This run uses the IHP SG13G2 PDK with a modified .lib file. The gates' delay, capacitance and power values were changed, so the results differ from those of the original IHP SG13G2. The other PDK files (.lef, .gds, wire RC) are unchanged.

==> config.mk <==
export PLATFORM = ihp-sg13g2
export DESIGN_NAME = uart_echo_fifo_flat
export DESIGN_NICKNAME = d
export VERILOG_FILES = /design/src/rtl/uart_echo_fifo_if.sv /design/src/rtl/uart_echo_fifo.sv /design/src/flat_wrapper.sv
export SDC_FILE = /design/constraint.sdc
export NUM_CORES = 1
export LEC_CHECK = 0
export BUFFER_PORTS_ARGS = -buffer_cell sg13g2_buf_2
export CAP_MARGIN = 20
export CORE_ASPECT_RATIO = 1.4
export CORE_MARGIN = 20
export CORE_UTILIZATION = 55
export CTS_BUF_LIST = sg13g2_buf_4 sg13g2_buf_8
export CTS_CLUSTER_DIAMETER = 30
export CTS_CLUSTER_SIZE = 8
export DETAILED_ROUTE_END_ITERATION = 8
export LIB_FILES = /design/modified/sg13g2_stdcell_typ_1p20V_25C.lib
export PLACE_DENSITY = 0.77
export SYNTH_ARGS = -nofsm -noshare
export SYNTH_HDL_FRONTEND = slang
export SYNTH_SLANG_ARGS = --single-unit
==> constraint.sdc <==
create_clock -name clk -period 2.8 [get_ports clk]
set_input_delay 0.28 -clock clk [delete_from_list [all_inputs] [get_ports clk]]
set_output_delay 0.28 -clock clk [all_outputs]
set_load 0.02 [all_outputs]
==> src/rtl/uart_echo_fifo_if.sv <==
// rtl/uart_echo_fifo_if.sv - serial-side and status signals of the UART echo endpoint
interface uart_echo_fifo_if #(
  parameter int DEPTH = 16
) ();
  localparam int LW = $clog2(DEPTH + 1);

  logic          rx;
  logic          hold;
  logic          tx;
  logic          err;
  logic          ovf;
  logic [LW-1:0] level;

  modport master (output rx, hold, input tx, err, ovf, level);
  modport slave  (input rx, hold, output tx, err, ovf, level);
endinterface

==> src/rtl/uart_echo_fifo.sv <==
// rtl/uart_echo_fifo.sv - UART loopback that echoes received frames through a FIFO
// Optional UART_ECHO_UPCASE_EN folds a..z to A..Z when a byte is loaded for transmit.
module uart_echo_fifo #(
  parameter int DIV_RATIO = 868,
  parameter int DATA_BITS = 8,
  parameter int DEPTH     = 16
) (
  input  logic            clk,
  input  logic            rst,
  uart_echo_fifo_if.slave bus
);
  localparam int CW = $clog2(DIV_RATIO);
  localparam int BW = $clog2(DATA_BITS);
  localparam int PW = $clog2(DEPTH);
  localparam int LW = $clog2(DEPTH + 1);
  localparam logic [CW-1:0] DIV_LAST  = CW'(DIV_RATIO - 1);
  localparam logic [CW-1:0] HALF_LAST = CW'(DIV_RATIO / 2 - 1);
  localparam logic [BW-1:0] BIT_LAST  = BW'(DATA_BITS - 1);
  localparam logic [LW-1:0] FULL      = LW'(DEPTH);

  typedef enum logic [1:0] {S_IDLE, S_START, S_DATA, S_STOP} state_t;

  logic                 rx_s1, rx_s2, rx_d;
  state_t               rx_state, rx_next;
  logic [CW-1:0]        rx_cnt;
  logic [BW-1:0]        rx_bits;
  logic [DATA_BITS-1:0] rx_sh;
  logic                 rx_half, rx_tick;
  logic                 push_req, err_q;

  logic [DATA_BITS-1:0] mem [DEPTH];
  logic [PW-1:0]        wptr, rptr;
  logic [LW-1:0]        level_q;
  logic                 full, do_push, pop, ovf_q;

  state_t               tx_state, tx_next;
  logic [CW-1:0]        tx_cnt;
  logic [BW-1:0]        tx_bits;
  logic [DATA_BITS-1:0] tx_sh, head, load_data;
  logic                 tx_tick, tx_q;

  // rx_d lags the synchronised line so a start needs a genuine high-to-low edge
  always_ff @(posedge clk or negedge rst) begin
    if (!rst) begin
      rx_s1 <= 1'b1;
      rx_s2 <= 1'b1;
      rx_d  <= 1'b1;
    end else begin
      rx_s1 <= bus.rx;
      rx_s2 <= rx_s1;
      rx_d  <= rx_s2;
    end
  end

  assign rx_half = (rx_cnt == HALF_LAST);
  assign rx_tick = (rx_cnt == DIV_LAST);

  always_comb begin
    rx_next = rx_state;
    case (rx_state)
      S_IDLE:  if (rx_d && !rx_s2) rx_next = S_START;
      S_START: if (rx_half) rx_next = rx_s2 ? S_IDLE : S_DATA;
      S_DATA:  if (rx_tick && rx_bits == BIT_LAST) rx_next = S_STOP;
      S_STOP:  if (rx_tick) rx_next = S_IDLE;
      default: rx_next = S_IDLE;
    endcase
  end

  always_ff @(posedge clk or negedge rst) begin
    if (!rst) begin
      rx_state <= S_IDLE;
      rx_cnt   <= '0;
      rx_bits  <= '0;
      rx_sh    <= '0;
      push_req <= 1'b0;
      err_q    <= 1'b0;
    end else begin
      rx_state <= rx_next;
      push_req <= 1'b0;
      if (rx_state == S_IDLE || rx_next != rx_state || rx_tick) rx_cnt <= '0;
      else rx_cnt <= rx_cnt + 1'b1;
      if (rx_state == S_START) rx_bits <= '0;
      if (rx_state == S_DATA && rx_tick) begin
        rx_sh   <= {rx_s2, rx_sh[DATA_BITS-1:1]};
        rx_bits <= rx_bits + 1'b1;
      end
      if (rx_state == S_STOP && rx_tick) begin
        if (rx_s2) push_req <= 1'b1;
        else       err_q    <= 1'b1;
      end
    end
  end

  // A simultaneous pop frees the slot, so a push into a full FIFO still lands
  assign full    = (level_q == FULL);
  assign do_push = push_req && (!full || pop);

  always_ff @(posedge clk or negedge rst) begin
    if (!rst) begin
      wptr    <= '0;
      rptr    <= '0;
      level_q <= '0;
      ovf_q   <= 1'b0;
    end else begin
      if (do_push) wptr <= wptr + 1'b1;
      if (pop)     rptr <= rptr + 1'b1;
      if (push_req && full && !pop) ovf_q <= 1'b1;
      case ({do_push, pop})
        2'b10:   level_q <= level_q + 1'b1;
        2'b01:   level_q <= level_q - 1'b1;
        default: level_q <= level_q;
      endcase
    end
  end

  always_ff @(posedge clk) begin
    if (do_push) mem[wptr] <= rx_sh;
  end

  assign head = mem[rptr];

`ifdef UART_ECHO_UPCASE_EN
  generate
    if (DATA_BITS == 8) begin : g_upcase
      always_comb begin
        load_data = head;
        if (head >= 8'h61 && head <= 8'h7A) load_data = head & 8'hDF;
      end
    end else begin : g_raw
      assign load_data = head;
    end
  endgenerate
`else
  assign load_data = head;
`endif

  assign tx_tick = (tx_cnt == DIV_LAST);

  always_comb begin
    tx_next = tx_state;
    pop     = 1'b0;
    case (tx_state)
      S_IDLE: begin
        if (level_q != '0 && !bus.hold) begin
          pop     = 1'b1;
          tx_next = S_START;
        end
      end
      S_START: if (tx_tick) tx_next = S_DATA;
      S_DATA:  if (tx_tick && tx_bits == BIT_LAST) tx_next = S_STOP;
      S_STOP:  if (tx_tick) tx_next = S_IDLE;
      default: tx_next = S_IDLE;
    endcase
  end

  // tx_q is a registered copy of the current bit, so the line trails the FSM by one cycle
  always_ff @(posedge clk or negedge rst) begin
    if (!rst) begin
      tx_state <= S_IDLE;
      tx_cnt   <= '0;
      tx_bits  <= '0;
      tx_sh    <= '0;
      tx_q     <= 1'b1;
    end else begin
      tx_state <= tx_next;
      if (tx_state == S_IDLE || tx_tick) tx_cnt <= '0;
      else tx_cnt <= tx_cnt + 1'b1;
      if (pop) begin
        tx_sh   <= load_data;
        tx_bits <= '0;
      end else if (tx_state == S_DATA && tx_tick) begin
        tx_sh   <= tx_sh >> 1;
        tx_bits <= tx_bits + 1'b1;
      end
      case (tx_state)
        S_START: tx_q <= 1'b0;
        S_DATA:  tx_q <= tx_sh[0];
        default: tx_q <= 1'b1;
      endcase
    end
  end

  assign bus.tx    = tx_q;
  assign bus.err   = err_q;
  assign bus.ovf   = ovf_q;
  assign bus.level = level_q;
endmodule

==> src/flat_wrapper.sv <==
// flat-port wrapper written by rule: the top's interface ports become plain ports
module uart_echo_fifo_flat 
#(
  parameter int DIV_RATIO = 868,
  parameter int DATA_BITS = 8,
  parameter int DEPTH     = 16
)
  (clk, rst, bus_rx, bus_hold, bus_tx, bus_err, bus_ovf, bus_level);
  uart_echo_fifo_if #(.DEPTH(DEPTH)) bus_i ();
  input  logic clk;
  input  logic rst;
  input wire logic [$bits(bus_i.rx)-1:0] bus_rx;
  input wire logic [$bits(bus_i.hold)-1:0] bus_hold;
  output wire logic [$bits(bus_i.tx)-1:0] bus_tx;
  output wire logic [$bits(bus_i.err)-1:0] bus_err;
  output wire logic [$bits(bus_i.ovf)-1:0] bus_ovf;
  output wire logic [$bits(bus_i.level)-1:0] bus_level;
  assign bus_i.rx = bus_rx;
  assign bus_i.hold = bus_hold;
  assign bus_tx = bus_i.tx;
  assign bus_err = bus_i.err;
  assign bus_ovf = bus_i.ovf;
  assign bus_level = bus_i.level;
  uart_echo_fifo #(.DIV_RATIO(DIV_RATIO), .DATA_BITS(DATA_BITS), .DEPTH(DEPTH)) u_core (.clk(clk), .rst(rst), .bus(bus_i));
endmodule
==> ihp-sg13g2_excerpts/config.mk <==
# Excerpt of ihp-sg13g2/config.mk
# The design's config.mk overrides what is set with ?=.
export DONT_USE_CELLS += \
sg13g2_lgcp_1 \
sg13g2_sighold \
sg13g2_slgcp_1 \
sg13g2_dfrbp_2
export IO_PLACER_V ?= Metal2
export IO_PLACER_H ?= Metal3
export MIN_ROUTING_LAYER    ?= Metal2
export MAX_ROUTING_LAYER    ?= Metal5
==> ihp-sg13g2_excerpts/tech.lef <==
# Excerpt of ihp-sg13g2/lef/sg13g2_tech.lef
LAYER Metal2
  TYPE ROUTING ;
  DIRECTION VERTICAL ;
  PITCH 0.48 ;
  WIDTH 0.20 ;
END Metal2
LAYER Metal3
  TYPE ROUTING ;
  DIRECTION HORIZONTAL ;
  PITCH 0.42 ;
  WIDTH 0.20 ;
END Metal3
LAYER Metal4
  TYPE ROUTING ;
  DIRECTION VERTICAL ;
  PITCH 0.48 ;
  WIDTH 0.20 ;
END Metal4
LAYER Metal5
  TYPE ROUTING ;
  DIRECTION HORIZONTAL ;
  PITCH 0.42 ;
  WIDTH 0.20 ;
END Metal5
# Excerpt of ihp-sg13g2/lef/sg13g2_stdcell.lef
SITE CoreSite
  CLASS CORE ;
  SIZE 0.48 BY 3.78 ;
END CoreSite
==> ihp-sg13g2_excerpts/setRC.tcl <==
# Excerpt of ihp-sg13g2/setRC.tcl
# kohm/um and pF/um, for estimates until the routed wires are extracted.
set_layer_rc -layer Metal2 -resistance 2.53519E-03 -capacitance 1.69121E-04
set_layer_rc -layer Metal3 -resistance 1.54329E-03 -capacitance 1.82832E-04
set_layer_rc -layer Metal4 -resistance 6.31424E-04 -capacitance 1.66454E-04
set_layer_rc -layer Metal5 -resistance 6.84051E-04 -capacitance 8.57431E-05
set_wire_rc -signal -resistance 2.07259E-03 -capacitance 1.73072E-04
set_wire_rc -clock -resistance 2.48603E-03 -capacitance 1.44812E-04
==> ihp-sg13g2_excerpts/modified/cells.lib <==
/* modified .lib (not the original values) */
/* An excerpt, not the whole library; the values are the modified ones that the flow read. Cells:
   for some kinds of gate, the type with the most instances after synthesis of the first run. It
   also covers part of the worst setup path after synthesis of the first run. Some of that path's
   arcs have their delay table, with only the index points near the path's slews and loads. Of an
   arc's conditions, only those that set its delay on the path are kept. Further tables are
   examples, with their first few index points only. Other cells, attributes and tables are omitted.
   */
/* /design/modified/sg13g2_stdcell_typ_1p20V_25C.lib (modified) */
library (sg13g2_stdcell_typ_1p20V_25C) {
  delay_model : table_lookup;
  capacitive_load_unit (1,pf);
  leakage_power_unit : "1pW";
  time_unit : "1ns";
  voltage_unit : "1V";
  nom_voltage : 1.2;
  power_lut_template (POWER_7x7ds1) {
    variable_1 : input_transition_time;
    variable_2 : total_output_net_capacitance;
  }
  lu_table_template (TIMING_DELAY_7x7ds1) {
    variable_1 : input_net_transition;
    variable_2 : total_output_net_capacitance;
  }
  power_lut_template (passive_POWER_7x1ds1) {
    variable_1 : input_transition_time;
  }
  cell (sg13g2_a22oi_1) {
    area : 10.8486;
    cell_leakage_power : 162.472;
    pin (Y) {
      direction : "output";
      function : "!((A1*A2)+(B1*B2))";
      timing () {
        related_pin : "A1";
        timing_sense : negative_unate;
        timing_type : combinational;
        cell_rise (TIMING_DELAY_7x7ds1) {
          index_1 ("0.0186, 0.0966");
          index_2 ("0.001, 0.0234");
          values ( \
            "0.052453, 0.179983", \
            "0.0795672, 0.21229" \
          );
        }
      }
    }
    pin (A1) {
      direction : "input";
      capacitance : 0.002576;
    }
    pin (A2) {
      direction : "input";
      capacitance : 0.00256942;
    }
    pin (B1) {
      direction : "input";
      capacitance : 0.00252143;
    }
    pin (B2) {
      direction : "input";
      capacitance : 0.00250277;
    }
  }
  cell (sg13g2_and2_1) {
    area : 9.072;
    cell_leakage_power : 141.738;
    pin (X) {
      direction : "output";
      function : "(A*B)";
      timing () {
        related_pin : "A";
        timing_sense : positive_unate;
        timing_type : combinational;
        cell_rise (TIMING_DELAY_7x7ds1) {
          index_1 ("0.0186, 0.0966, 0.174");
          index_2 ("0.001, 0.0234");
          values ( \
            "0.0716013, 0.145889", \
            "0.106366, 0.181705", \
            "0.12918, 0.205411" \
          );
        }
      }
    }
    pin (A) {
      direction : "input";
      capacitance : 0.00272054;
    }
    pin (B) {
      direction : "input";
      capacitance : 0.00271365;
    }
  }
  cell (sg13g2_buf_1) {
    area : 7.2576;
    cell_leakage_power : 61.7775;
    pin (X) {
      direction : "output";
      function : "A";
    }
    pin (A) {
      direction : "input";
      capacitance : 0.00233129;
    }
  }
  cell (sg13g2_buf_8) {
    area : 23.5872;
    pin (X) {
      direction : "output";
      function : "A";
      timing () {
        related_pin : "A";
        timing_sense : positive_unate;
        timing_type : combinational;
        cell_rise (TIMING_DELAY_7x7ds1) {
          index_1 ("0.0186, 0.0966, 0.174");
          index_2 ("0.001, 0.1872");
          values ( \
            "0.0955384, 0.220096", \
            "0.16019, 0.286758", \
            "0.202252, 0.332178" \
          );
        }
        cell_fall (TIMING_DELAY_7x7ds1) {
          index_1 ("0.0966, 0.174");
          index_2 ("0.001, 0.1872");
          values ( \
            "0.171339, 0.285486", \
            "0.213642, 0.33149" \
          );
        }
      }
    }
    pin (A) {
      direction : "input";
      capacitance : 0.00882275;
    }
  }
  cell (sg13g2_dfrbpq_1) {
    area : 48.9888;
    cell_leakage_power : 439.044;
    pin (Q) {
      direction : "output";
      function : "IQ";
      timing () {
        related_pin : "CLK";
        timing_sense : non_unate;
        timing_type : rising_edge;
        cell_fall (TIMING_DELAY_7x7ds1) {
          index_1 ("0.0186, 0.0966, 0.174");
          index_2 ("0.0234, 0.039, 0.0648");
          values ( \
            "0.349227, 0.407031, 0.502435", \
            "0.412245, 0.470277, 0.565631", \
            "0.454419, 0.512388, 0.607711" \
          );
        }
      }
    }
    pin (CLK) {
      direction : "input";
      capacitance : 0.00293586;
      internal_power () {
        rise_power (passive_POWER_7x1ds1) {
          index_1 ("0.0186, 0.0966, 0.174");
          values ( \
            "0.013698, 0.013219, 0.0132518" \
          );
        }
      }
    }
    pin (D) {
      direction : "input";
      capacitance : 0.0015048;
    }
    pin (RESET_B) {
      direction : "input";
      capacitance : 0.00539186;
    }
    ff (IQ,IQN) {
      clear : "RESET_B'";
      clocked_on : "CLK";
      next_state : "D";
    }
  }
  cell (sg13g2_inv_1) {
    area : 5.4432;
    cell_leakage_power : 38.432;
    pin (Y) {
      direction : "output";
      function : "!(A)";
      timing () {
        related_pin : "A";
        timing_sense : negative_unate;
        timing_type : combinational;
        cell_rise (TIMING_DELAY_7x7ds1) {
          index_1 ("0.0186, 0.0966, 0.174");
          index_2 ("0.001, 0.0234");
          values ( \
            "0.0217986, 0.0899907", \
            "0.0422234, 0.135022", \
            "0.0524269, 0.170692" \
          );
        }
      }
    }
    pin (A) {
      direction : "input";
      capacitance : 0.00235131;
    }
  }
  cell (sg13g2_mux2_1) {
    area : 18.144;
    cell_leakage_power : 140.413;
    pin (X) {
      direction : "output";
      function : "(!S*A0)+(S*A1)";
      timing () {
        related_pin : "S";
        timing_sense : negative_unate;
        timing_type : combinational;
        when : "(A0 * !A1)";
        cell_fall (TIMING_DELAY_7x7ds1) {
          index_1 ("0.0186, 0.0966");
          index_2 ("0.001, 0.0234, 0.039");
          values ( \
            "0.181575, 0.268136, 0.315462", \
            "0.22531, 0.311776, 0.359262" \
          );
        }
      }
      internal_power () {
        related_pin : "S";
        rise_power (POWER_7x7ds1) {
          index_1 ("0.0186, 0.0966, 0.174");
          index_2 ("0.001, 0.0234, 0.039");
          values ( \
            "0.0108921, 0.0113488, 0.0113818", \
            "0.0107825, 0.0112161, 0.0112862", \
            "0.0107451, 0.0110937, 0.0111676" \
          );
        }
      }
    }
    pin (A0) {
      direction : "input";
      capacitance : 0.00272494;
    }
    pin (A1) {
      direction : "input";
      capacitance : 0.00282692;
    }
    pin (S) {
      direction : "input";
      capacitance : 0.0049493;
    }
  }
  cell (sg13g2_nand2_1) {
    area : 7.2576;
    cell_leakage_power : 46.31;
    pin (Y) {
      direction : "output";
      function : "!(A*B)";
    }
    pin (A) {
      direction : "input";
      capacitance : 0.00256848;
    }
    pin (B) {
      direction : "input";
      capacitance : 0.00265053;
    }
  }
  cell (sg13g2_nand4_1) {
    area : 10.8864;
    pin (Y) {
      direction : "output";
      function : "!(A*B*C*D)";
      timing () {
        related_pin : "D";
        timing_sense : negative_unate;
        timing_type : combinational;
        cell_rise (TIMING_DELAY_7x7ds1) {
          index_1 ("0.0186, 0.0966");
          index_2 ("0.001, 0.0234");
          values ( \
            "0.0399869, 0.117136", \
            "0.0790668, 0.16843" \
          );
        }
      }
    }
    pin (A) {
      direction : "input";
      capacitance : 0.00255522;
    }
    pin (B) {
      direction : "input";
      capacitance : 0.0026792;
    }
    pin (C) {
      direction : "input";
      capacitance : 0.00269587;
    }
    pin (D) {
      direction : "input";
      capacitance : 0.00266941;
    }
  }
  cell (sg13g2_nor2_1) {
    area : 7.2576;
    cell_leakage_power : 87.8989;
    pin (Y) {
      direction : "output";
      function : "!(A+B)";
    }
    pin (A) {
      direction : "input";
      capacitance : 0.00367922;
    }
    pin (B) {
      direction : "input";
      capacitance : 0.00353206;
    }
  }
  cell (sg13g2_nor4_2) {
    area : 21.7728;
    pin (Y) {
      direction : "output";
      function : "!(A+B+C+D)";
      timing () {
        related_pin : "C";
        timing_sense : negative_unate;
        timing_type : combinational;
        cell_rise (TIMING_DELAY_7x7ds1) {
          index_1 ("0.0186, 0.0966");
          index_2 ("0.001, 0.0468");
          values ( \
            "0.0914896, 0.366506", \
            "0.115165, 0.392629" \
          );
        }
      }
    }
    pin (A) {
      direction : "input";
      capacitance : 0.00696824;
    }
    pin (B) {
      direction : "input";
      capacitance : 0.00691776;
    }
    pin (C) {
      direction : "input";
      capacitance : 0.00686319;
    }
    pin (D) {
      direction : "input";
      capacitance : 0.0066961;
    }
  }
  cell (sg13g2_o21ai_1) {
    area : 9.072;
    cell_leakage_power : 69.652;
    pin (Y) {
      direction : "output";
      function : "!((A1+A2)*B1)";
      timing () {
        related_pin : "A1";
        timing_sense : negative_unate;
        timing_type : combinational;
        cell_rise (TIMING_DELAY_7x7ds1) {
          index_1 ("0.0186, 0.0966, 0.174");
          index_2 ("0.001, 0.0234");
          values ( \
            "0.0701836, 0.234808", \
            "0.100116, 0.268834", \
            "0.119578, 0.297953" \
          );
        }
      }
    }
    pin (A1) {
      direction : "input";
      capacitance : 0.00394471;
    }
    pin (A2) {
      direction : "input";
      capacitance : 0.0039085;
    }
    pin (B1) {
      direction : "input";
      capacitance : 0.00375527;
    }
  }
  cell (sg13g2_or2_1) {
    area : 9.072;
    cell_leakage_power : 60.8944;
    pin (X) {
      direction : "output";
      function : "(A+B)";
      timing () {
        related_pin : "A";
        timing_sense : positive_unate;
        timing_type : combinational;
        cell_rise (TIMING_DELAY_7x7ds1) {
          index_1 ("0.0186, 0.0966");
          index_2 ("0.001, 0.0234");
          values ( \
            "0.057494, 0.124788", \
            "0.095401, 0.163229" \
          );
        }
      }
    }
    pin (A) {
      direction : "input";
      capacitance : 0.00239469;
    }
    pin (B) {
      direction : "input";
      capacitance : 0.00222821;
    }
  }
  cell (sg13g2_tiehi) {
    area : 7.2576;
    cell_leakage_power : 48.1949;
    pin (L_HI) {
      direction : "output";
      function : "1";
    }
  }
  cell (sg13g2_xnor2_1) {
    area : 14.5152;
    cell_leakage_power : 153.866;
    pin (Y) {
      direction : "output";
      function : "!(A^B)";
      timing () {
        related_pin : "A";
        timing_sense : non_unate;
        timing_type : combinational;
        cell_rise (TIMING_DELAY_7x7ds1) {
          index_1 ("0.0186, 0.0966, 0.174");
          index_2 ("0.001, 0.0234, 0.039");
          values ( \
            "0.0516763, 0.177094, 0.26253", \
            "0.0778409, 0.207654, 0.293435", \
            "0.0940948, 0.234049, 0.320571" \
          );
        }
      }
      internal_power () {
        related_pin : "B";
        rise_power (POWER_7x7ds1) {
          index_1 ("0.0186, 0.0966, 0.174");
          index_2 ("0.001, 0.0234");
          values ( \
            "0.00556826, 0.00554512", \
            "0.00533223, 0.00544258", \
            "0.00533613, 0.00545234" \
          );
        }
      }
    }
    pin (A) {
      direction : "input";
      capacitance : 0.0053407;
    }
    pin (B) {
      direction : "input";
      capacitance : 0.00483389;
    }
  }
}
The following results are with the modified .lib, not the original.
==> Yosys cells after proc, flatten, opt, wreduce, memory -nomap -nowiden <==
Memory sizes are Yosys's and may differ from the RTL's.
Index checks and enable logic that the tools add are counted.
{ "totals": {"n_memories": 1, "elab_cells": 100, "out_inout_bits": 8, "ram_bits": 128, "register_bits": 66} }
{ "memory_table": {"columns": ["memory", "words", "width", "rd", "rd_clocked_by_memory_dff", "write_ports", "line", "text"], "rows": [
  ["u_core.mem", 16, 8, 1, 0, 1, "uart_echo_fifo.sv:31", "logic [DATA_BITS-1:0] mem [DEPTH];"]
]} }
{ "op_classes": {"n_addsub": 8, "eq_ne": 19, "muxes": 27, "n_bitwise": 1, "n_reduce_logical": 26} }
{ "op_table": {"columns": ["op", "n"], "rows": [
  ["$add 10x1->10 const B", 2],
  ["$eq 10x10->1 const B", 2],
  ["$mux 10", 2],
  ["$mux 2", 9],
  ["$mux 8", 2],
  ["$pmux 2 s4", 2],
  ["$mux 3", 4],
  ["$eq 10x9->1 const B", 1],
  ["$eq 2x2->1 const B", 5],
  ["$logic_and 1x1->1", 10],
  ["$pmux 5 s2", 1],
  ["$add 4x1->4 const B", 2],
  ["$ne 2x1->1 const B", 4],
  ["$add 3x1->3 const B", 2],
  ["$eq 2x1->1 const B", 3],
  ["$eq 3x3->1 const B", 2],
  ["$mux 1", 6],
  ["$reduce_bool 2->1", 3],
  ["$add 5x1->5 const B", 1],
  ["$eq 5x5->1 const B", 1],
  ["$reduce_bool 5->1", 1],
  ["$sub 5x1->5 const B", 1],
  ["$logic_not 1->1", 4],
  ["$logic_not 2->1", 2],
  ["other kinds (6)", 9]
]} }

==> Depth between registers and ports, before layout <==
Gate-level depths: netlist of the first run.
{ "logic_depth": {"word_depth": 8, "mapped_depth": 8} }

==> Least setup slack after synthesis of the first run <==
Ideal clock, no wire load.
{ "synth_timing": {"path_kind": "register to register", "start": "reg u_core.level_q[0], in the netlist u_core.bus.level[0]", "end": "mem u_core.mem[3][1]", "path_stages_with_launch": 9, "required_ns": 2.588, "setup_ns": 0.212, "path_buffers": 3, "arrival_ns": 1.657, "slack_ns": 0.932, "cell_sequence": "dfrbpq_1 buf_8 nor4_2 nand3_1 nand4_1 buf_4 nand2b_1 buf_8 mux2_1"} }
{ "synth_between": {"elab_chain_len": 8} }
{ "synth_rtl": {"columns": ["element", "line", "text"], "rows": [
  ["start, declared", "uart_echo_fifo.sv:33", "logic [LW-1:0] level_q;"],
  ["start signal, assigned", "uart_echo_fifo.sv:109", "2'b10: level_q <= level_q + 1'b1;"],
  ["start signal, assigned", "uart_echo_fifo.sv:110", "2'b01: level_q <= level_q - 1'b1;"],
  ["start signal, assigned", "uart_echo_fifo.sv:111", "default: level_q <= level_q;"],
  ["$reduce_bool 5->1", "uart_echo_fifo.sv:144", "if (level_q != '0 && !bus.hold) begin"],
  ["$logic_and 1x1->1", "uart_echo_fifo.sv:144", null],
  ["$mux 1", "uart_echo_fifo.sv:144", null],
  ["$mux 1", "uart_echo_fifo.sv:142", "case (tx_state)"],
  ["$logic_or 1x1->1 *", "uart_echo_fifo.sv:96", "assign do_push = push_req && (!full || pop);"],
  ["$logic_and 1x1->1 *", "uart_echo_fifo.sv:96", null],
  ["$mux 1 *", "uart_echo_fifo.sv:117", "if (do_push) mem[wptr] <= rx_sh;"],
  ["$mux 1 (not written as such) *", "uart_echo_fifo.sv:117", null],
  ["end, declared", "uart_echo_fifo.sv:31", null]
]} }
Every way passes the cells marked *; elsewhere a longest branch is shown, timed or not.

==> Final worst setup path of the first run <==
{ "layout_timing": {"start": "reg u_core.tx_state[1]", "end": "mem u_core.mem[7][2]"} }
{ "layout_between": {"elab_chain_len": 6} }
{ "layout_rtl": {"columns": ["element", "line", "text"], "rows": [
  ["start, declared", "uart_echo_fifo.sv:36", "state_t tx_state, tx_next;"],
  ["start signal, assigned", "uart_echo_fifo.sv:165", "tx_state <= tx_next;"],
  ["$logic_not 2->1", "uart_echo_fifo.sv:142", null],
  ["$mux 1", "uart_echo_fifo.sv:142", null],
  ["$logic_or 1x1->1", "uart_echo_fifo.sv:96", null],
  ["$logic_and 1x1->1", "uart_echo_fifo.sv:96", null],
  ["$mux 1", "uart_echo_fifo.sv:117", null],
  ["$mux 1 (not written as such)", "uart_echo_fifo.sv:117", null]
]} }
Every way passes these cells.

==> Use of the excerpt's cells after synthesis of the first run <==
{ "synth_cell_usage": {"columns": ["cell", "n", "area_um2"], "rows": [
  ["dfrbpq_1", 194, 9503.8],
  ["mux2_1", 147, 2667.2],
  ["nor2_1", 37, 268.5],
  ["nand2_1", 32, 232.2],
  ["buf_1", 24, 174.2],
  ["inv_1", 20, 108.9],
  ["xnor2_1", 19, 275.8],
  ["o21ai_1", 18, 163.3],
  ["a22oi_1", 16, 173.6],
  ["buf_8", 13, 306.6],
  ["nand4_1", 10, 108.9],
  ["and2_1", 9, 81.6],
  ["or2_1", 4, 36.3],
  ["nor4_2", 3, 65.3],
  ["tiehi", 1, 7.3],
  ["types not in the excerpt (18)", 138, 2269.8],
  ["total", 685, 16443.3]
]} }

==> Slew, load and delay along the worst setup path after synthesis of the first run <==
Ideal clock, no wire load.
{ "synth_launch": {"path_kind": "register to register", "launch_clock_arrival_ns": 0.0000} }
{ "synth_path_arcs": {"columns": ["cell", "pins", "edges", "input_transition_ns", "fanout", "load_cap_pF", "arc_delay_ns", "out_arrival_ns"], "rows": [
  ["dfrbpq_1", "CLK to Q", "rise to fall", 0.0000, 2, 0.0287, 0.3537, 0.3537],
  ["buf_8", "A to X", "fall to fall", 0.1576, 10, 0.0359, 0.2266, 0.5803],
  ["nor4_2", "C to Y", "fall to rise", 0.0583, 3, 0.0081, 0.1464, 0.7267],
  ["nand3_1", "C to Y", "rise to fall", 0.1427, 2, 0.0051, 0.1404, 0.8671],
  ["nand4_1", "D to Y", "fall to rise", 0.0959, 1, 0.0040, 0.0906, 0.9576],
  ["buf_4", "A to X", "rise to rise", 0.0640, 6, 0.0319, 0.2062, 1.1638],
  ["nand2b_1", "A_N to Y", "rise to rise", 0.0853, 1, 0.0090, 0.1218, 1.2856],
  ["buf_8", "A to X", "rise to rise", 0.0693, 8, 0.0400, 0.1639, 1.4495],
  ["mux2_1", "S to X", "rise to fall", 0.0603, 1, 0.0015, 0.2070, 1.6565]
]} }
{ "synth_path_end": {"arrival_ns": 1.6565, "required_ns": 2.5881, "slack_ns": 0.9316} }

The following results are with the modified .lib, not the original.
==> run metrics, run 1 <==
CP arrival=2.72 ns; critical path type=reg -> reg; post-synthesis instance area=16400 um2; row cnt=53; status=finished with violations; filler cell count=1362; post-CTS setup buffer count=0; initial core utilization=0.562; register area=~9500 um2; max-fanout violation count=1; worst-skew pair later-pin latency=between 0.5 and 0.6 ns; combinational share of power=0.124; drt first-iter violations=303; Worst-path clk slew=about 0.05 ns; Setup TNS=0 ns; Avg Vias per Cell=~6.4; die area=45500 um2; Worst slew margin=0.772; nets@finish=slightly below 900; Finished Core Util=0.630; pre-CTS WS=0.497 ns; gpl congestion=0.465; Fin. Hold Viols=0; Multi-input gate area=6170 um2; PortBufs=11; RSZ-0062 raised after global routing=no; final worst setup slack=~0.45 ns; routed wire length per instance=30.0 um; H-Tree Depth=5; Critical Path RT=3.17 ns; Fmax=426 MHz; Seq pwr share=0.620; peak supply drop=8740 uV; initial antenna violation count=0; Yosys reg bits=about 190; Seq/Total Area, Yosys=0.578; final antenna-violating net count=0; largest net degree at the start of global routing=17; vias post-DR=5582; Synth warnings=1; total length of routed wires=26300 um; Tcrit/Tclk final=0.838; area of the core=29200 um2; Sw Share=0.156; failing checks=max-fanout violations; max-slew violation count=0; Final min period=2.35 ns; # diodes=0; total track usage=0.0806; post-synth cell types=33; CP Capture Type=register; area grow syn2layout=12.0%; Sink Count=194; DP HPWL=19800 um; crit start category=register; grt total ovfl=0; post-synthesis cell count=roughly 690; max_cap viols=0; Leakage=634 nW; Hold WC Path Type=in -> async; clock buffer depth=3; PwrDens=between 400 and 500 nW/um2; DR DRC count=0; Synth Flop Type=dfrbpq_1; CTS Buf Count=49; clock share of power=0.256; Int Pwr=~0.0068 W; Worst Skew=0.0146 ns; Tapcells=0; die width=186 um; First-pass DRT Iterations=4; NetSw=0.00127 W; IO Pins=12; first-pass GRT wire length=41700 um; Die Span Y=approximately 240 um; CP max FO=8; Clock Root Buffer=buf_8; Worst-Margin Slew=0.571 ns; vias in the first global route=5983; Syn Area/Cell=24.0 um2; Setup Viol. Count Final=0; TritonCTS clock tree=done; share of cells above drive strength 1=0.0890
==> flip-flops by register name, indices dropped and copies added, names as in the netlist, 4 cells and up <==
| name | flops |
|---|---|
| u_core.bus.level | 5 |
| u_core.tx_cnt | 10 |
| u_core.wptr | 4 |
| u_core.rptr | 4 |
| u_core.rx_sh | 8 |
| u_core.mem | 128 |
| u_core.rx_cnt | 10 |
| u_core.tx_sh | 8 |
==> path summary, 6_finish.rpt <==
check,slack [ns],start,depth (start not counted),endpoint
max reg2reg,0.45,u_core.tx_state[1],6,u_core.mem[7][2]
min in group clk,0.18,bus_hold,4,u_core.tx_bits[1]
max in group asynchronous,1.57,rst,3,u_core.bus.level[0]
min reg2reg,0.35,u_core.rx_s1,0,u_core.rx_s2
max,0.45,u_core.tx_state[1],6,u_core.mem[7][2]
min,0.14,rst,1,u_core.rx_sh[3]
==> cell usage in the layout (no fill, tap or decap), types with 14 or more instances in the layout <==
master    synthesis  routed
xnor2_1          19      19
mux2_1          147     147
nor2_1           37      37
dfrbpq_1        194     194
a21oi_1          14      14
buf_2            13      16
a22oi_1          16      16
o21ai_1          18      18
inv_1            20      22
mux4_1           28      28
buf_1            24      49
nand2_1          32      32
tiehi             1     128
buf_8            13      50
==> timing repair <==
item | 4_1_cts | 5_1_grt
endpoints found under the hold margin | 1 | 0
hold buffers | 1 | 0
endpoints found under the setup margin | 0 | 0
gates resized for setup | 0 | 0
==> layer usage <==
layer,routed length (um),GRT usage,share of wire,up-vias
Metal1,-,-,-,2856
Metal4,1100,0.00326,0.042,0
Metal5,0,0,0,-
Metal2,15200,0.223,0.58,2614
Metal3,9950,0.109,0.38,112
==> cell usage after synthesis (9+ instances only) <==
| cell | instances | area, um2 |
|---|---|---|
| buf_1 | 24 | 174 |
| a22oi_1 | 16 | 174 |
| o21ai_1 | 18 | 163 |
| dfrbpq_1 | 194 | 9500 |
| mux2_1 | 147 | 2670 |
| inv_1 | 20 | 109 |
| nand4_1 | 10 | 109 |
| buf_2 | 13 | 118 |
| buf_8 | 13 | 307 |
| a21oi_1 | 14 | 127 |
| xnor2_1 | 19 | 276 |
| nand3_1 | 12 | 109 |
| mux4_1 | 28 | 1070 |
| and2_1 | 9 | 81.6 |
| nand2b_1 | 10 | 90.7 |
| nor2_1 | 37 | 269 |
| nor2b_1 | 11 | 99.8 |
| xor2_1 | 11 | 160 |
| nand2_1 | 32 | 232 |
==> through the flow <==
stage	power [W]	hold WS [ns]	cell area, um2	instances
4_1_cts	0.00814	0.134	18400	876
6_report	0.00812	0.143	18400	876
3_3_place_gp	0.00607	0.322	17200	824
2_1_floorplan	0.00593	0.313	17400	812
3_5_place_dp	0.00611	0.334	17200	824
5_1_grt	0.00833	0.119	18400	876
==> power groups by stage <==
stage | sequential (W) | clock [W] | combinational, W
after floorplan | 0.00507 | 0 | 0.000864
after global placement | 0.00510 | 0 | 0.000980
after detailed placement | 0.00511 | 0 | 0.000996
after CTS | 0.00504 | 0.00210 | 0.00100
after global routing | 0.00505 | 0.00221 | 0.00106
final | 0.00503 | 0.00208 | 0.00101
==> logic make-up (layout without fill, tap and decap cells) <==
kind of cell	Yosys count	in the layout	share of synthesized area
buffers and inverters	74	138	0.0466
and+or+nand+nor	156	156	0.0873
other	1	128	0.000441
xor gates and xnor gates	30	30	0.0265
muxes	175	175	0.227
DFF	194	194	0.578
AOI/OAI and AO/OA	55	55	0.0342
==> critical path: stages (launching register included) <==
cell,delay [ns]
dfrbpq_1,0.43
or3_1,0.21
nand3_1,0.09
nand4_1,0.48
nor2_2,0.33
buf_1,0.32
mux2_1,0.27
==> layout make-up <==
type | instances | area share
Clock buffer | 49 | 0.0628
Timing Repair Buffer | 67 | 0.0294
Clock inverter | 2 | 0.000591
Tie cell | 128 | 0.0504
Sequential cell | 194 | 0.516
Inverter | 20 | 0.00591
Multi-Input combinational cell | 416 | 0.335
(Power assumes the default switching activity.)
==> run 2: changes to the inputs <==
==> constraint.sdc (replaced) <==
create_clock -name clk -period 2.3 [get_ports clk]
set_input_delay 0.23 -clock clk [delete_from_list [all_inputs] [get_ports clk]]
set_output_delay 0.23 -clock clk [all_outputs]
set_load 0.02 [all_outputs]
The following results are with the modified .lib, not the original.
==> run 2 against run 1 <==
Effect of this change:
- the run still ends with max-fanout violations unresolved
- register-to-register slack lost 0.23 ns
- combinational power grew 21%
- sequential share of layout area shrank 0.19 points
- setup slack lost 0.23 ns
- global-route usage is essentially flat
- sequential cell count is the same
- first-iteration DRC count shrank 5.0%
- die area is the same
- largest power group unchanged
==> run metrics, run 2 (synthesis gave the netlist of run 1 again) <==
PortBufs=11; row cnt=53; Leakage=640 nW; NetSw=0.00154 W; Setup TNS=0 ns; H-Tree Depth=5; worst-skew pair later-pin latency=0.59 ns; Int Pwr=0.00836 W; grt total ovfl=0; Largest regs=u_core.mem: 128 flops, u_core.rx_cnt: 10 flops, u_core.tx_cnt: 10 flops; share of cells above drive strength 1=0.0947; Worst-path clk slew=about 0.05 ns; vias in the first global route=~5800; max-slew violation count=0; Sink Count=just under 200; initial core utilization=0.562; PwrDens=between 500 and 600 nW/um2; Finished Core Util=0.632; CP Capture Type=register; filler cell count=1307; Sw Share=0.155; Tapcells=0; final worst setup slack=0.227 ns; area of the core=29200 um2; area grow syn2layout=12.4%; Avg Vias per Cell=6.42; Fmax=482 MHz; WL Metal4=around 1500 um; failing checks=max-fanout violations; nets@finish=880; vias post-DR=approximately 5600; pre-CTS WS=around 0.22 ns; die width=186 um; IO Pins=12; max_cap viols=0; max reg flops=128; wire length on Metal3=approximately 9800 um; initial antenna violation count=0; Tcrit/Tclk final=0.901; most common cell after layout, fill and taps aside=dfrbpq_1; Worst-Margin Slew=0.550 ns; max-fanout violation count=1; most frequent cells in the layout=194 x dfrbpq_1, 147 x mux2_1, 128 x tiehi, 54 x buf_8, 44 x buf_1; routed wire length per instance=30.0 um; critical path type=reg -> reg; drt first-iter violations=288; CP arrival=2.45 ns; Final min period=2.07 ns; total track usage=0.0805; Largest Register=u_core.mem; # diodes=0; First-pass DRT Iterations=4; CTS Buf Count=49; first-pass GRT wire length=roughly 41000 um; Fin. Hold Viols=0; Hold WC Path Type=in -> reg; clock share of power=0.255; largest net degree at the start of global routing=17; die area=45500 um2; RSZ-0062 raised after global routing=no; DR DRC count=0; Clock Root Buffer=buf_8; peak supply drop=approximately 5800 uV; status=finished with violations; Die Span Y=245 um; wl on Metal2=between 15000 and 20000 um; Worst slew margin=0.781; clock buffer depth=3; CP max FO=8; final antenna-violating net count=0; combinational share of power=0.123; post-CTS setup buffer count=0; crit start category=register; DP HPWL=slightly below 20000 um; Critical Path RT=2.68 ns; gpl congestion=approximately 0.47; Worst Skew=0.0120 ns; TritonCTS clock tree=done; Setup Viol. Count Final=0; Seq pwr share=0.622; total length of routed wires=26300 um
## run 2: cell types whose count changed in the layout (fill, tap and decap cells not counted)
cell / previous run / this run
buf_1: 49 / 44
buf_8: 50 / 54
buf_2: 16 / 17
## run 2: path summary, 6_finish.rpt
| path | start | to | slack (ns) | cells after the start |
|---|---|---|---|---|
| setup / recovery | u_core.tx_state[0] | u_core.mem[2][3] | 0.23 | 6 |
| hold / removal | bus_hold | u_core.tx_bits[1] | 0.14 | 4 |
| setup reg to reg | u_core.tx_state[0] | u_core.mem[2][3] | 0.23 | 6 |
| hold reg to reg | u_core.rx_s1 | u_core.rx_s2 | 0.34 | 0 |
| max in group asynchronous | rst | u_core.tx_sh[2] | 1.37 | 3 |
| min in group asynchronous | rst | u_core.rx_cnt[1] | 0.17 | 1 |
## run 2: power by group through the flow
stage	clock network (W)	logic [W]	registers, W
6_report	0.00252	0.00122	0.00615
5_1_grt	0.00269	0.00129	0.00617
4_1_cts	0.00255	0.00122	0.00615
3_5_place_dp	0	0.00122	0.00624
3_3_place_gp	0	0.00119	0.00623
2_1_floorplan	0	0.00105	0.00617
## run 2: critical path, cell delays in order (launching register included)
cell and delay [ns]:
dfrbpq_1 0.38, or3_1 0.20, nand3_1 0.08, nand4_1 0.44, nor2b_1 0.13, buf_2 0.34, mux2_1 0.29
## run 2: through the flow
stage	instance area (um2)	power, W	instances	hold slack (ns)
2_1_floorplan	17400	0.00722	812	0.306
5_1_grt	18500	0.0101	876	0.118
3_3_place_gp	17300	0.00742	824	0.316
3_5_place_dp	17300	0.00746	824	0.317
4_1_cts	18500	0.00993	876	0.113
6_report	18500	0.00990	876	0.140
## run 2: repair_timing
item | in CTS | in global routing
resized for setup | 0 | 0
hold buffers | 1 | 0
endpoints found under the hold margin | 1 | 0
## run 2: per-layer routing
metal | part of all wire | GRT usage | vias up
Metal1 | - | - | 2874
Metal2 | 0.57 | 0.225 | 2612
Metal3 | 0.37 | 0.106 | 142
Metal4 | 0.057 | 0.00553 | 0
Metal5 | 0 | 0 | -
## run 2: final cells by class
class                      count  area [um2]  share of cell area
sequential                   194        9500               0.514
multi-input combinational    416        6170               0.334
clock buffer                  49        1160              0.0625
tie                          128         929              0.0503
timing repair buffer          67         608              0.0329
inverter                      20         109             0.00589
clock inverter                 2        10.9            0.000589
==> run 3: changes to the inputs <==
--- a/config.mk
+++ b/config.mk
@@ -5,6 +5,7 @@
 export SDC_FILE = /design/constraint.sdc
 export NUM_CORES = 1
 export LEC_CHECK = 0
+export ABC_AREA = 1
 export BUFFER_PORTS_ARGS = -buffer_cell sg13g2_buf_2
 export CAP_MARGIN = 20
 export CORE_ASPECT_RATIO = 1.4
The following results are with the modified .lib, not the original.
==> run 3 against run 2 <==
Effect of this change:
- first-iteration DRC count up 57%
- the run still ends with max-fanout violations unresolved
- synthesized area grew 0.84%
- sequential share of layout area is 0.94 points lower
- highest routed layer is now Metal5
- largest power group unchanged
- largest cell class unchanged
- clock-buffer cell count unchanged
- non-clock buffer count increased by 45
==> run metrics, run 3 <==
status=finished with violations; failing checks=max-fanout violations; gpl congestion=0.492; max-fanout violation count=1; die area=45800 um2; Synth area leaders=dfrbpq_1 57%, o21ai_1 7.3%, nand2_1 6.4%; IO Pins=12; Tapcells=0; share of the synthesized area in the top cell type=0.573; nets@finish=1232; critical path type=reg -> reg; First-pass DRT Iterations=4; final hold slack=0.0717 ns; vias in the first global route=slightly above 7000; CTS Buf Count=49; most common cell after layout, fill and taps aside=dfrbpq_1; most numerous cell in the Yosys netlist=dfrbpq_1; # diodes=0; most frequent cells in the layout=194 x dfrbpq_1, 146 x nand2_1, 133 x o21ai_1, 128 x tiehi, 91 x a21oi_1; die width=187 um; Final min period=2.05 ns; cell depth of the worst setup path=8; Sink Count=a little under 200; Fmax=489 MHz; Avg Vias per Cell=6.01; pre-CTS WS=0.279 ns; Worst-path clk slew=about 0.050 ns; largest area contributor in the netlist=dfrbpq_1; slowest CP cell=dfrbpq_1; DP HPWL=22600 um; Synth Flop Type=dfrbpq_1; Buf/Inv on CP=2; Die Span Y=approximately 250 um; Syn Area/Cell=16.5 um2; max_cap viols=0; Seq/Total Area, Yosys=0.573; largest net degree at the start of global routing=17; max reg flops=128; Worst slew margin=0.821; total length of routed wires=29900 um; post-synthesis instance area=16600 um2; PortBufs=11; Clock Root Buffer=buf_8; Setup Viol. Count Final=0; final worst setup slack=0.253 ns; CP delay by family, top=simple AND/OR/NAND/NOR gates; Yosys reg bits=194; H-Tree Depth=5; initial core utilization=0.565; worst-skew pair later-pin latency=0.60 ns; post-synth cell types=29; Largest Register=u_core.mem; cells on worst reg2reg path=8; first-pass GRT wire length=approximately 47000 um; share of cells above drive strength 1=0.0855; DR DRC count=0; peak supply drop=12100 uV; Synth warnings=1; max-slew violation count=0; Critical Path RT=2.66 ns; Worst-Margin Slew=0.449 ns; Worst Skew=0.0131 ns; TritonCTS clock tree=done; filler cell count=1497; slack of the worst reg-to-reg path=0.25 ns; vias post-DR=7377; post-CTS setup buffer count=0; area of the core=29300 um2; Hold WC Path Type=in -> reg; CP max stage delay=0.40 ns; Worst setup endpoint=u_core.mem[0][5]; Setup crit start=u_core.tx_state[0]; clock buffer depth=3; RSZ-0062 raised after global routing=no; total track usage=0.0887; worst-path cell chain=nor3_2 > nor2_1 > nor2_2 > inv_4 > nor2_2 > nand3_1 > buf_2 > o21ai_1; Leakage=about 610 nW; area grow syn2layout=13.5%; post-synthesis cell count=1003; PwrDens=approximately 550 nW/um2; routed wire length per instance=24.3 um; Top cell by count, worst path=nor2_2; initial antenna violation count=0; crit start category=register; CP max FO=8; Setup TNS=0 ns; Largest regs=u_core.mem: 128 flops, u_core.rx_cnt: 10 flops, u_core.tx_cnt: 10 flops; final antenna-violating net count=0; total power=0.0103 W; Critical R2R Launch=u_core.tx_state[0]; drt first-iter violations=451; Fin. Hold Viols=0; Reg-to-Reg End=u_core.mem[0][5]; top cells by count, synth=194 x dfrbpq_1, 146 x nand2_1, 133 x o21ai_1, 91 x a21oi_1; CP Capture Type=register; Tcrit/Tclk final=0.890; row cnt=between 50 and 60; CP arrival=about 2.4 ns; grt total ovfl=0
[run 3: how the worst min path moves through the flow]
stage | from | endpoint | cells after the start
finish | bus_hold | u_core.rptr[0] | 4
global route | bus_hold | u_core.rptr[0] | 4
CTS | bus_hold | u_core.rptr[0] | 4
detailed placement | u_core.rx_s1 | u_core.rx_s2 | 0
global placement | u_core.rx_s1 | u_core.rx_s2 | 0
floorplan | bus_rx | u_core.rx_s1 | 1
[run 3: timing repair]
item,in CTS,in global routing
gates resized for setup,0,0
hold endpoints to repair,1,0
hold buffers,1,0
[run 3: tightest hold or removal path, cell delays in order]
cell,delay (ns)
buf_2,0.10
nor3_2,0.04
nand2_1,0.16
xnor2_1,0.08
[run 3: where the power goes]
part           switching (W)  total [W]  internal (W)
registers           0.000135    0.00610       0.00597
logic                0.00102    0.00162      0.000602
clock network       0.000957    0.00255       0.00159
total                0.00211     0.0103       0.00816
[run 3: cell families after synthesis]
family          Yosys count  synth area share
other cells               1          0.000438
flops                   194             0.573
xor+xnor                 16            0.0140
buf+inv                 150            0.0748
simple gates            387             0.191
compound gates          255             0.146
[run 3: per-stage QoR]
stage	utilization	instances	instance area [um2]
2_1_floorplan	-	1130	17500
3_3_place_gp	0.602	1176	17600
3_5_place_dp	0.602	1176	17600
4_1_cts	0.642	1228	18800
5_1_grt	0.642	1228	18800
6_report	0.642	1228	18800
[run 3: layout make-up]
class                      instances  area [um2]  area share
timing repair buffer             112         924      0.0491
clock buffer                      49        1160      0.0614
inverter                          85         474      0.0252
clock inverter                     2        10.9    0.000578
sequential                       194        9500       0.505
multi-input combinational        658        5830       0.310
tie                              128         929      0.0493
[run 3: routing by layer]
layer | track usage | routed length [um] | up-vias
Metal1 | - | - | 3795
Metal2 | 0.234 | 16400 | 3331
Metal3 | 0.126 | 11600 | 249
Metal4 | 0.00522 | 1810 | 2
Metal5 | 0 | 2 | -
